**config.mk**
```make
export PLATFORM = ihp-sg13g2
export DESIGN_NAME = axicb_slv_rd_sched
export DESIGN_NICKNAME = d
export VERILOG_FILES = /design/src/rtl/axicb_pkg.sv /design/src/rtl/axicb_round_robin.sv /design/src/rtl/axicb_slv_rd_sched.sv
export SDC_FILE = /design/constraint.sdc
export NUM_CORES = 1
export LEC_CHECK = 0
export BUFFER_PORTS_ARGS = -buffer_cell sg13g2_buf_1
export CORE_ASPECT_RATIO = 1.25
export CORE_MARGIN = 20
export CORE_UTILIZATION = 47
export DETAILED_ROUTE_END_ITERATION = 7
export PLACE_DENSITY = 0.93
export SLEW_MARGIN = 40
export SYNTH_ARGS = -nofsm -noshare
export SYNTH_HDL_FRONTEND = slang
export SYNTH_SLANG_ARGS = --single-unit
```
**constraint.sdc**
```tcl
create_clock -name aclk -period 1.85 [get_ports aclk]
set_input_delay 0.37 -clock aclk [delete_from_list [all_inputs] [get_ports aclk]]
set_output_delay 0.37 -clock aclk [all_outputs]
set_load 0.05 [all_outputs]
```
**src/rtl/axicb_pkg.sv**
```systemverilog
// ----------------------------------------------------------------------------
// axicb_pkg: shared crossbar types and ID-mask helper.          Rev 1.0
// ----------------------------------------------------------------------------
`default_nettype none

package axicb_pkg;

  typedef enum logic [0:0] {
    IDLE  = 1'b0,
    GRANT = 1'b1
  } sched_state_t;

  typedef enum logic [0:0] {
    R_IDLE  = 1'b0,
    R_BURST = 1'b1
  } route_state_t;

  // Union of the ID prefixes actually in use; unused masters contribute nothing.
  function automatic logic [31:0] mask_all(input int mst_nb,
                                           input logic [31:0] m0,
                                           input logic [31:0] m1,
                                           input logic [31:0] m2,
                                           input logic [31:0] m3);
    logic [31:0] acc;
    acc = m0 | m1;
    if (mst_nb > 2) acc = acc | m2;
    if (mst_nb > 3) acc = acc | m3;
    return acc;
  endfunction

endpackage

`default_nettype wire

```
**src/rtl/axicb_round_robin.sv**
```systemverilog
// ----------------------------------------------------------------------------
// axicb_round_robin: first requester at or after the pointer wins. Rev 1.0
// ----------------------------------------------------------------------------
`default_nettype none

module axicb_round_robin #(
  parameter int MST_NB = 4
) (
  input  logic [MST_NB-1:0]         i_req,
  input  logic [$clog2(MST_NB)-1:0] i_ptr,
  output logic [MST_NB-1:0]         o_grant
);

  logic w_found;

  // Upper pass covers [ptr, MST_NB), lower pass wraps around to [0, ptr).
  always_comb begin
    o_grant = '0;
    w_found = 1'b0;
    for (int k = 0; k < MST_NB; k++) begin
      if (!w_found && i_req[k] && (k >= int'(i_ptr))) begin
        o_grant[k] = 1'b1;
        w_found    = 1'b1;
      end
    end
    for (int k = 0; k < MST_NB; k++) begin
      if (!w_found && i_req[k] && (k < int'(i_ptr))) begin
        o_grant[k] = 1'b1;
        w_found    = 1'b1;
      end
    end
  end

endmodule

`default_nettype wire

```
**src/rtl/axicb_slv_rd_sched.sv**
```systemverilog
// ----------------------------------------------------------------------------
// axicb_slv_rd_sched: slave-side AR arbiter, outstanding limiter, R router. Rev 1.0
// ----------------------------------------------------------------------------
`default_nettype none

module axicb_slv_rd_sched
  import axicb_pkg::*;
#(
  parameter int                  AXI_ID_W        = 8,
  parameter int                  MST_NB          = 4,
  parameter int                  SLV_OSTDREQ_NUM = 4,
  parameter logic [AXI_ID_W-1:0] MST0_ID_MASK    = 'h10,
  parameter logic [AXI_ID_W-1:0] MST1_ID_MASK    = 'h20,
  parameter logic [AXI_ID_W-1:0] MST2_ID_MASK    = 'h30,
  parameter logic [AXI_ID_W-1:0] MST3_ID_MASK    = 'h40,
  parameter int                  ARCH_W          = 8,
  parameter int                  RCH_W           = 8
) (
  input  logic                     aclk,
  input  logic                     aresetn,
  input  logic                     srst,
  input  logic [MST_NB-1:0]        i_arvalid,
  output logic [MST_NB-1:0]        i_arready,
  input  logic [MST_NB*ARCH_W-1:0] i_arch,
  output logic [MST_NB-1:0]        i_rvalid,
  input  logic [MST_NB-1:0]        i_rready,
  output logic [MST_NB-1:0]        i_rlast,
  output logic [RCH_W-1:0]         i_rch,
  output logic                     o_arvalid,
  input  logic                     o_arready,
  output logic [ARCH_W-1:0]        o_arch,
  input  logic                     o_rvalid,
  output logic                     o_rready,
  input  logic                     o_rlast,
  input  logic [RCH_W-1:0]         o_rch,
  output logic                     o_rid_err
);

  localparam int c_ptr_w = $clog2(MST_NB);
  localparam int c_cnt_w = $clog2(SLV_OSTDREQ_NUM + 1);
  localparam logic [AXI_ID_W-1:0] c_mask_all = AXI_ID_W'(mask_all(MST_NB,
      32'(MST0_ID_MASK), 32'(MST1_ID_MASK), 32'(MST2_ID_MASK), 32'(MST3_ID_MASK)));
  localparam logic [4*AXI_ID_W-1:0] c_masks =
      {MST3_ID_MASK, MST2_ID_MASK, MST1_ID_MASK, MST0_ID_MASK};

  sched_state_t        r_ar_state, w_ar_state_nxt;
  route_state_t        r_r_state, w_r_state_nxt;
  logic [c_ptr_w-1:0]  r_gnt, w_gnt_nxt, r_ptr, w_ptr_nxt, w_win_idx;
  logic [c_cnt_w-1:0]  r_ostd, w_ostd_nxt;
  logic [MST_NB-1:0]   r_route, w_route_nxt, w_win, w_dec, w_route;
  logic                r_rseen, w_rseen_nxt;
  logic                w_ar_hs, w_r_hs, w_rlast_hs, w_ostd_full, w_hit;

  axicb_round_robin #(.MST_NB(MST_NB)) u_rr (
    .i_req   (i_arvalid),
    .i_ptr   (r_ptr),
    .o_grant (w_win)
  );

  always_comb begin
    w_win_idx = '0;
    for (int k = 0; k < MST_NB; k++) begin
      if (w_win[k]) w_win_idx = c_ptr_w'(k);
    end
  end

  assign w_ar_hs     = (r_ar_state == GRANT) & i_arvalid[r_gnt] & o_arready;
  assign w_r_hs      = o_rvalid & o_rready;
  assign w_rlast_hs  = w_r_hs & o_rlast;
  assign w_ostd_full = (r_ostd >= c_cnt_w'(SLV_OSTDREQ_NUM));

  // AR arbitration: the grant stays locked on one master until its handshake.
  always_comb begin
    w_ar_state_nxt = r_ar_state;
    w_gnt_nxt      = r_gnt;
    w_ptr_nxt      = r_ptr;
    o_arvalid      = 1'b0;
    i_arready      = '0;
    o_arch         = i_arch[r_gnt*ARCH_W +: ARCH_W];
    case (r_ar_state)
      IDLE: begin
        if ((|i_arvalid) && !w_ostd_full) begin
          w_gnt_nxt      = w_win_idx;
          w_ar_state_nxt = GRANT;
        end
      end
      GRANT: begin
        o_arvalid        = i_arvalid[r_gnt];
        i_arready[r_gnt] = o_arready;
        if (w_ar_hs) begin
          w_ar_state_nxt = IDLE;
          w_ptr_nxt      = (int'(r_gnt) == MST_NB - 1) ? '0 : r_gnt + 1'b1;
        end
      end
      default: w_ar_state_nxt = IDLE;
    endcase
    if (srst) begin
      w_ar_state_nxt = IDLE;
      w_gnt_nxt      = '0;
      w_ptr_nxt      = '0;
    end
  end

  always_comb begin
    for (int m = 0; m < MST_NB; m++) begin
      w_dec[m] = ((o_rch[0 +: AXI_ID_W] & c_mask_all) == c_masks[m*AXI_ID_W +: AXI_ID_W]);
    end
  end

  // A route of all zeros means the ID belongs to nobody: drain and flag it.
  assign w_route   = (r_r_state == R_BURST) ? r_route : w_dec;
  assign w_hit     = |w_route;
  assign o_rready  = (o_rvalid | r_rseen) & (w_hit ? |(w_route & i_rready) : 1'b1);
  assign i_rvalid  = w_route & {MST_NB{o_rvalid}};
  assign i_rlast   = w_route & {MST_NB{o_rlast}};
  assign i_rch     = o_rch;
  assign o_rid_err = w_rlast_hs & ~w_hit;

  always_comb begin
    w_r_state_nxt = r_r_state;
    w_route_nxt   = r_route;
    w_rseen_nxt   = r_rseen | o_rvalid;
    w_ostd_nxt    = r_ostd;
    case (r_r_state)
      R_IDLE: begin
        if (w_r_hs && !o_rlast) begin
          w_route_nxt   = w_dec;
          w_r_state_nxt = R_BURST;
        end
      end
      R_BURST: begin
        if (w_rlast_hs) w_r_state_nxt = R_IDLE;
      end
      default: w_r_state_nxt = R_IDLE;
    endcase
    if (w_ar_hs && !w_rlast_hs && !w_ostd_full) begin
      w_ostd_nxt = r_ostd + 1'b1;
    end else if (!w_ar_hs && w_rlast_hs && (r_ostd != '0)) begin
      w_ostd_nxt = r_ostd - 1'b1;
    end
    if (srst) begin
      w_r_state_nxt = R_IDLE;
      w_route_nxt   = '0;
      w_rseen_nxt   = 1'b0;
      w_ostd_nxt    = '0;
    end
  end

  always_ff @(posedge aclk or negedge aresetn) begin
    if (!aresetn) begin
      r_ar_state <= IDLE;
      r_gnt      <= '0;
      r_ptr      <= '0;
      r_ostd     <= '0;
      r_r_state  <= R_IDLE;
      r_route    <= '0;
      r_rseen    <= 1'b0;
    end else begin
      r_ar_state <= w_ar_state_nxt;
      r_gnt      <= w_gnt_nxt;
      r_ptr      <= w_ptr_nxt;
      r_ostd     <= w_ostd_nxt;
      r_r_state  <= w_r_state_nxt;
      r_route    <= w_route_nxt;
      r_rseen    <= w_rseen_nxt;
    end
  end

endmodule

`default_nettype wire

```
==> results of run 1 <==
power breakdown:
part	switching (mW)	total, mW	internal (mW)
Clock	0.0575	0.117	0.0598
Sequential	0.0118	0.435	0.423
Combinational	0.151	0.244	0.0926
Total	0.220	0.796	0.576
tightest hold or removal path, cell delays in order, from the launching register on:
cell,delay (ns)
dfrbpq_1,0.19
nand2_1,0.04
a21oi_1,0.05
through the flow:
stage               total power [mW]  hold slack [ns]  area [um^2]
finish                         0.796            0.314         2870
global route                   0.828            0.346         2870
CTS                            0.797            0.317         2870
detailed placement             0.682            0.308         2830
global placement               0.673            0.296         2830
floorplan                      0.620            0.278         2340
worst min-delay path by stage:
stage	endpoint	slack, ns	depth (start not counted)
2_1_floorplan	r_route[3]	0.28	2
3_3_place_gp	r_route[3]	0.30	2
3_5_place_dp	r_route[3]	0.31	2
4_1_cts	r_route[3]	0.32	2
5_1_grt	r_route[3]	0.35	2
6_report	r_route[3]	0.31	2
layout by cell type (no fill, tap or decap), types with 3 or more instances in the layout:
cell type  instances
mux2_1             4
nor2b_1            3
a221oi_1           4
and2_1            12
nor2_1            18
nor3_1             3
a21oi_1           18
or2_1              4
nand2_1           18
nand3_1            4
buf_1             83
nor4_1             5
dfrbpq_1          14
a22oi_1            3
inv_1              6
o21ai_1            6
nand2b_1           5
buf_4              3
mux4_1             8
cell families (layout without fill, tap and decap cells):
logic type / Yosys count / count (layout)
mux: 12 / 12
flops: 14 / 14
compound gates: 34 / 34
simple gates: 83 / 83
xor+xnor: 2 / 2
buf+inv: 21 / 94
sequential cells by signal (all words and copies together), names as in the netlist:
register and count:
r_ar_state 1, r_gnt 2, r_ostd 3, r_ptr 2, r_r_state 1, r_route 4
r_rseen 1
layout make-up:
cell class                      instances  area share
Sequential cell                        14       0.239
Timing Repair Buffer                   85       0.216
Inverter                                6      0.0114
Clock buffer                            3      0.0152
Multi-Input combinational cell        131       0.519
what timing repair did:
| item | CTS | global route |
|---|---|---|
| resized for setup | 0 | 1 |
| setup endpoints to repair | 0 | 1 |
| hold buffers | 0 | 0 |
routing by layer:
layer	wire (um)	global-route usage
Metal5	0	0
Metal2	3000	0.177
Metal3	2820	0.104
Metal4	323	0.00202
==> impl_metrics.py, run 1 <==
metrics = {
    "global_routing": {
        "antenna_found_initial": 0,
        "grt_max_degree": 9,
        "grt_pass1_wl_um": 9180,
        "grt_pass1_vias": 1364,
        "overflow": 0,
        "grt_usage": 0.0682,
    },
    "synthesis": {
        "synth_compound_area_frac": 0.149,
        "yosysTopAreaCell": "dfrbpq_1",
        "netlist_instances": 166,
        "netlist.area_leader.share": 0.293,
        "syn_nets": 220,
        "ys_dominant_reg_cell": "dfrbpq_1",
        "synth_comb_area_leader": "simple AND/OR/NAND/NOR gates",
        "synthSimpleGateAreaFrac": 0.314,
        "synth_area_leaders": "dfrbpq_1 (29%), mux4_1 (13%), a21oi_1 (7.0%)",
        "ys_ff_latch": 14,
        "synthXorXnorAreaFrac": 0.0124,
        "ys_top_cells_by_count": "a21oi_1 (18), nand2_1 (18), nor2_1 (18), dfrbpq_1 (14)",
        "muxShareOfSynthArea": 0.161,
        "postSynthAreaPerCell_um2": 14.1,
        "synth_area_um2": 2340,
        "synth.distinct_cells": 32,
        "seq_area_frac_synth": 0.293,
        "yosysWarnings": 1,
    },
    "setup_path": {
        "crit_family": "compound AO/OA/AOI/OAI gates",
        "crit_path_top_delay_cell": "a221oi_1",
        "cpPeakStageDelay_ns": 0.24,
        "path_cells": "buf_1, nor2b_2, a21o_1, a221oi_1, and3_1, or2_1, inv_1, buf_2",
        "endpoint_kind": "primary output",
        "reg2reg_from": "r_r_state",
        "r2r_end": "r_ostd[1]",
        "crit_path_start_kind": "input port",
        "crit_start": "o_rch[6]",
        "path_max_fanout": 8,
        "reg2reg_slack_ns": 0.33,
        "path_depth": 8,
        "reg2reg_depth": 7,
        "critical_path_class": "in2out",
        "crit_required_ns": 1.48,
        "critPathArrivalTime_ns": 1.39,
        "endpoint": "o_rready",
        "cp_num_buf_inv": 3,
    },
    "timing": {
        "finalHoldViolations": 0,
        "tightest_slew_ns": 0.248,
        "relSlewSlack": 0.901,
        "worst_slack_ns": 0.0925,
        "tns_ns": 0,
        "slew_violations": 0,
        "fin_skew_ns": 0.00399,
        "rsz0062_at_grt": "false",
        "period_share": 0.950,
        "fin_crit_ns": 1.76,
        "drv_fanout": 0,
        "setup_viol_count_final": 0,
        "clock.fmax_mhz": 569,
    },
    "placed_design": {
        "dp_cells": 236,
        "port_buffers": 74,
        "dpl_worst_slack_ns": 0.0688,
        "hpwl_um": 5410,
        "gp_congestion": 0.596,
    },
    "finish": {
        "diodes": 0,
        "fin_nets": 295,
        "final_util": 0.604,
        "drive_above_1_share": 0.0460,
        "instances_no_fill": 239,
        "fillers": 264,
        "multiInputGateArea_um2": 1490,
        "syn2layout_area_growth_pct": 22.6,
        "regArea_um2": 686,
    },
    "clock_network": {
        "ctsHtreeMaxLevel": 1,
        "clkTransAtPathRegs_ns": 0.04,
        "clock_latency_ns": 0.17,
        "cts_root_buf": "buf_4",
        "cts_setup_buffers": 0,
        "clock-sinks": 14,
        "numCtsBuffers": 3,
        "cts_buffer_depth": 2,
        "tritoncts": "built",
    },
    "routing": {
        "drcViolationCount": 0,
        "ant_nets": 0,
        "avgRoutedWirePerCell_um": 25.7,
        "vias": 1464,
        "wirelength_um": 6140,
        "dr.pass1.iters": 4,
        "vias_per_cell": 6.13,
        "first_iter_violations": 85,
    },
    "worst_hold_path": {
        "hold_path_class": "reg2reg",
        "holdCritStartpoint": "r_route[3]",
    },
    "die": {
        "die-area_um2": 12300,
        "tapcell.inserted": 0,
        "die_x_um": 103,
        "placement_rows": 20,
        "core_area_um2": 4750,
        "start_util": 0.493,
        "io_pins": 85,
        "die_h_um": 119,
    },
    "power": {
        "p_leak_nw": 131,
        "power_density_nw_per_um2": 277,
        "peakVddDrop_mv": 2.53,
    },
    "run": {
        "drv_cap": 0,
    },
    "outcome": {
        "status": "finished clean",
    },
}
(Power assumes the default switching activity.)
==> run 2: changes to the inputs <==
--- a/config.mk
+++ b/config.mk
@@ -11,6 +11,7 @@
 export CORE_UTILIZATION = 47
 export DETAILED_ROUTE_END_ITERATION = 7
 export PLACE_DENSITY = 0.93
+export RECOVER_POWER = 100
 export SLEW_MARGIN = 40
 export SYNTH_ARGS = -nofsm -noshare
 export SYNTH_HDL_FRONTEND = slang
==> run 2 against run 1 <==
Global-route usage did not move. Flip-flop and latch count unchanged. Wire length increased by 0.64%. Sequential share of layout area grew 0.091 points. Highest routed layer unchanged.
==> impl_metrics.py, run 2 (same netlist as run 1, synthesis figures left out) <==
metrics = {
    "die": {
        "io_pins": 85,
        "tapcell.inserted": 0,
        "die_h_um": 119,
        "core_area_um2": 4750,
        "placement_rows": 20,
        "die-area_um2": 12300,
        "die_x_um": 103,
        "start_util": 0.493,
    },
    "finish": {
        "fin_nets": 295,
        "final_common_cell": "buf_1",
        "largest_reg_flops": 4,
        "diodes": 0,
        "syn2layout_area_growth_pct": 22.2,
        "reg_top3": "r_route x4, r_ostd x3",
        "final_cell_mix": "buf_1 (84), a21oi_1 (19), nand2_1 (18), nor2_1 (18), dfrbpq_1 (14)",
        "post-route-cell-area_um2": 2860,
        "largest_register": "r_route",
        "drive_above_1_share": 0.0335,
    },
    "global_routing": {
        "antenna_found_initial": 0,
        "grt_pass1_wl_um": 9180,
        "overflow": 0,
        "grt_max_degree": 9,
        "grt_usage": 0.0682,
        "grt_pass1_vias": 1364,
    },
    "timing": {
        "fin_skew_ns": 0.00569,
        "tightest_slew_ns": 0.249,
        "tns_ns": 0,
        "hold_slack_ns": 0.316,
        "rsz0062_at_grt": "false",
        "clock.fmax_mhz": 572,
        "slew_violations": 0,
        "relSlewSlack": 0.901,
        "fin_crit_ns": 1.75,
        "drv_fanout": 0,
        "setup_viol_count_final": 0,
        "period_share": 0.945,
        "finalHoldViolations": 0,
    },
    "worst_hold_path": {
        "hold_path_class": "reg2reg",
    },
    "clock_network": {
        "cts_buffer_depth": 2,
        "clkTransAtPathRegs_ns": 0.04,
        "ctsHtreeMaxLevel": 1,
        "clock-sinks": 14,
        "numCtsBuffers": 3,
        "clock_latency_ns": 0.18,
        "tritoncts": "built",
        "cts_root_buf": "buf_4",
    },
    "setup_path": {
        "crit_path_start_kind": "input port",
        "critPathArrivalTime_ns": 1.38,
        "critical_path_class": "in2out",
        "path_max_fanout": 8,
        "path_cells": "buf_1, nor2b_1, a21o_1, a221oi_1, and3_1, or2_1, inv_1, buf_2",
        "endpoint_kind": "primary output",
        "cp_num_buf_inv": 3,
        "cpPeakStageDelay_ns": 0.24,
        "crit_required_ns": 1.48,
        "crit_family": "compound AO/OA/AOI/OAI gates",
        "crit_path_top_delay_cell": "a221oi_1",
    },
    "power": {
        "peakVddDrop_mv": 2.53,
        "p_leak_nw": 131,
        "power_density_nw_per_um2": 279,
        "fin_total_pwr_uw": 797,
    },
    "routing": {
        "first_iter_violations": 76,
        "wirelength_um": 6180,
        "ant_nets": 0,
        "vias": 1463,
        "avgRoutedWirePerCell_um": 25.8,
        "drcViolationCount": 0,
        "dr.pass1.iters": 4,
        "vias_per_cell": 6.12,
    },
    "placed_design": {
        "dpl_cell_area_um2": 2830,
        "hpwl_um": 5410,
        "gp_congestion": 0.596,
        "port_buffers": 74,
    },
    "outcome": {
        "status": "finished clean",
    },
    "run": {
        "drv_cap": 0,
    },
}
run 2: cell count changes in the layout (fill, tap and decap cells not counted):
cell	previous run	this run
nor2b_2	1	0
a21oi_2	1	0
a21oi_1	18	19
nor2b_1	3	4
buf_1	83	84
buf_2	2	1
run 2: worst min-delay path, stage by stage, from the launching register on:
cell,delay (ns)
dfrbpq_1,0.19
nand2_1,0.04
a21oi_1,0.05
run 2: metrics by stage:
stage	setup WS (ns)	instances	utilization
finish	0.102	239	0.602
global route	0.00827	239	0.602
CTS	0.0613	239	0.604
detailed placement	0.0688	236	0.595
global placement	0.0864	236	0.595
floorplan	0.300	166	-
run 2: what timing repair did:
action,CTS,global route
setup endpoints to repair,0,1
gates resized for setup,0,1
setup buffers,0,0
hold buffers,0,0
run 2: worst paths after layout:
| kind | startpoint | to | slack [ns] | cells past startpoint |
|---|---|---|---|---|
| hold reg to reg | r_route[3] | r_route[3] | 0.32 | 2 |
| min in group asynchronous | aresetn | r_rseen | 0.52 | 1 |
| max in group asynchronous | aresetn | r_route[0] | 1.07 | 2 |
| setup / recovery | o_rch[6] | o_rready | 0.10 | 8 |
| hold / removal | r_route[3] | r_route[3] | 0.32 | 2 |
| setup reg to reg | r_r_state | r_ostd[1] | 0.34 | 7 |
run 2: power breakdown:
part           total [mW]  switching (mW)  internal [mW]
clock               0.120          0.0596         0.0598
combinational       0.243           0.151         0.0918
sequential          0.435          0.0116          0.423
run 2: layout make-up:
type,instances,area [um^2]
clock buffer,3,43.5
fill,266,1890
inverter,6,32.7
multi-input combinational,131,1480
sequential,14,686
timing repair buffer,85,619
run 2: metal layers:
layer,wire length [um],GRT usage,up-vias,part of all wire
Metal5,0,0,-,0
Metal4,269,0.00202,0,0.044
Metal3,2870,0.104,49,0.46
Metal2,3040,0.177,666,0.49
Metal1,-,-,748,-
==> run 3: changes to the inputs <==
--- a/config.mk
+++ b/config.mk
@@ -7,8 +7,8 @@
 export LEC_CHECK = 0
 export BUFFER_PORTS_ARGS = -buffer_cell sg13g2_buf_1
 export CORE_ASPECT_RATIO = 1.25
-export CORE_MARGIN = 20
 export CORE_UTILIZATION = 47
+export CTS_CLUSTER_SIZE = 4
 export DETAILED_ROUTE_END_ITERATION = 7
 export PLACE_DENSITY = 0.93
 export RECOVER_POWER = 100
==> constraint.sdc (replaced) <==
create_clock -name aclk -period 2 [get_ports aclk]
set_input_delay 0.4 -clock aclk [delete_from_list [all_inputs] [get_ports aclk]]
set_output_delay 0.4 -clock aclk [all_outputs]
set_load 0.05 [all_outputs]
==> run 3 against run 2 <==
Global-route usage up 0.41 points. Combinational power shrank 8.6%. Flip-flop and latch count unchanged. Clock power decreased by 11%. Count of clock-buffer cells in the layout is the same. Via count shrank 3.1%. Clock skew shrank 0.0013 ns. Hold slack improved by 0.0028 ns. Non-clock buffer count is 2 lower. Power shrank 8.5%. Die area decreased by 8.8%. Largest power group unchanged.
==> impl_metrics.py, run 3 (same netlist as run 1, synthesis figures left out) <==
metrics = {
    "power": {
        "p_sw_frac": 0.273,
        "peakVddDrop_mv": 1.43,
        "p_leak_nw": 129,
        "pwr-share-comb": 0.304,
        "clock_power_share": 0.147,
        "seq_power_share": 0.549,
        "switchingPower_uw": 200,
        "internal_power_uw": 530,
        "power_density_nw_per_um2": 257,
    },
    "placed_design": {
        "gp_congestion": 0.570,
        "dpl_worst_slack_ns": 0.0212,
        "dpl_cell_area_um2": 2810,
        "port_buffers": 74,
        "hpwl_um": 5000,
    },
    "setup_path": {
        "crit_required_ns": 1.60,
        "crit_path_start_kind": "input port",
        "endpoint_kind": "primary output",
        "path_max_fanout": 6,
        "critPathArrivalTime_ns": 1.45,
        "reg2reg_depth": 8,
        "critical_path_class": "in2out",
    },
    "global_routing": {
        "antenna_found_initial": 0,
        "overflow": 0,
        "grt_max_degree": 9,
        "grtUsagemetal4": 0.00494,
        "grt_pass1_vias": 1405,
        "grt_usage": 0.0723,
        "grt_pass1_wl_um": 9010,
        "grt_util_metal2": 0.186,
        "grt.busiest_layer": "Metal2",
        "metal3_usage": 0.109,
    },
    "timing": {
        "tightest_slew_ns": 0.320,
        "tns_ns": 0,
        "setup_viol_count_final": 0,
        "slew_violations": 0,
        "worst_slack_ns": 0.148,
        "finalHoldViolations": 0,
        "clock.fmax_mhz": 540,
        "relSlewSlack": 0.872,
        "period_share": 0.926,
        "fin_crit_ns": 1.85,
        "fin_skew_ns": 0.00438,
        "rsz0062_at_grt": "false",
        "drv_fanout": 0,
    },
    "clock_network": {
        "numCtsBuffers": 3,
        "cts_buffer_depth": 2,
        "clkTransAtPathRegs_ns": 0.04,
        "clock_latency_ns": 0.17,
        "clock-sinks": 14,
        "ctsHoldBuffers": 0,
        "cts_root_buf": "buf_4",
        "ctsHtreeMaxLevel": 1,
        "tritoncts": "built",
    },
    "die": {
        "core_area_um2": 4750,
        "die_h_um": 114,
        "die-area_um2": 11200,
        "io_pins": 85,
        "tapcell.inserted": 0,
        "die_x_um": 98.1,
        "placement_rows": 20,
        "start_util": 0.493,
    },
    "routing": {
        "metal2Wirelength_um": 2600,
        "avgRoutedWirePerCell_um": 24.1,
        "wl_metal3_um": 2820,
        "first_iter_violations": 81,
        "wl_metal4_um": 300,
        "wirelength_um": 5720,
        "vias_per_cell": 5.98,
        "drcViolationCount": 0,
        "dr.pass1.iters": 4,
        "ant_nets": 0,
        "vias": 1417,
    },
    "finish": {
        "final_common_cell": "buf_1",
        "largest_register": "r_route",
        "post-route-cell-area_um2": 2840,
        "final_cell_mix": "buf_1 (83), a21oi_1 (19), nand2_1 (18), nor2_1 (18), dfrbpq_1 (14)",
        "drive_above_1_share": 0.0295,
        "fin_nets": 293,
        "largest_reg_flops": 4,
        "syn2layout_area_growth_pct": 21.5,
        "reg_top3": "r_route x4, r_ostd x3",
        "diodes": 0,
    },
    "worst_hold_path": {
        "worstHoldPathCells": 2,
        "hold_path_class": "reg2reg",
    },
    "outcome": {
        "status": "finished clean",
    },
    "run": {
        "drv_cap": 0,
    },
}
## run 3: final timing paths
kind / startpoint / end / slack [ns]
min in group asynchronous: aresetn / r_route[0] / 0.52
max reg2reg: r_r_state / r_ostd[1] / 0.33
max: o_rch[5] / o_rready / 0.15
max in group asynchronous: aresetn / r_ptr[0] / 1.19
min reg2reg: r_route[3] / r_route[3] / 0.32
min: r_route[3] / r_route[3] / 0.32
## run 3: cell type report
| type | count | area [um^2] |
|---|---|---|
| Fill cell | 275 | 1910 |
| Timing Repair Buffer | 83 | 602 |
| Sequential cell | 14 | 686 |
| Inverter | 6 | 32.7 |
| Clock buffer | 3 | 43.5 |
| Multi-Input combinational cell | 131 | 1480 |
## run 3: worst max-delay path, stage by stage
cell and delay, ns:
buf_1 0.10, nor2_1 0.15, xor2_1 0.12, a221oi_1 0.22, and3_1 0.17, or2_1 0.08, inv_1 0.03, buf_1 0.17
## run 3: per-layer routing
metal,part of all wire,vias up
Metal1,-,748
Metal2,0.45,619
Metal3,0.49,50
Metal4,0.052,0
Metal5,0,-
## run 3: what timing repair did
item,CTS,global route
setup buffers,0,1
endpoints found under the setup margin,0,1
hold endpoints to repair,0,0
gates resized for setup,0,1
## run 3: per-stage QoR
step | total power [mW] | utilization | hold WS [ns] | instances
3_5_place_dp | 0.626 | 0.590 | 0.306 | 233
5_1_grt | 0.762 | 0.598 | 0.341 | 237
6_report | 0.730 | 0.598 | 0.319 | 237
4_1_cts | 0.734 | 0.599 | 0.319 | 236
3_3_place_gp | 0.620 | 0.590 | 0.300 | 233
2_1_floorplan | 0.573 | - | 0.278 | 166
## run 3: power by group through the flow
stage	logic (mW)	clock network (mW)	registers, mW
after global placement	0.214	0	0.406
after floorplan	0.171	0	0.402
after global routing	0.241	0.120	0.402
after CTS	0.221	0.112	0.401
after detailed placement	0.220	0	0.406
final	0.222	0.107	0.401
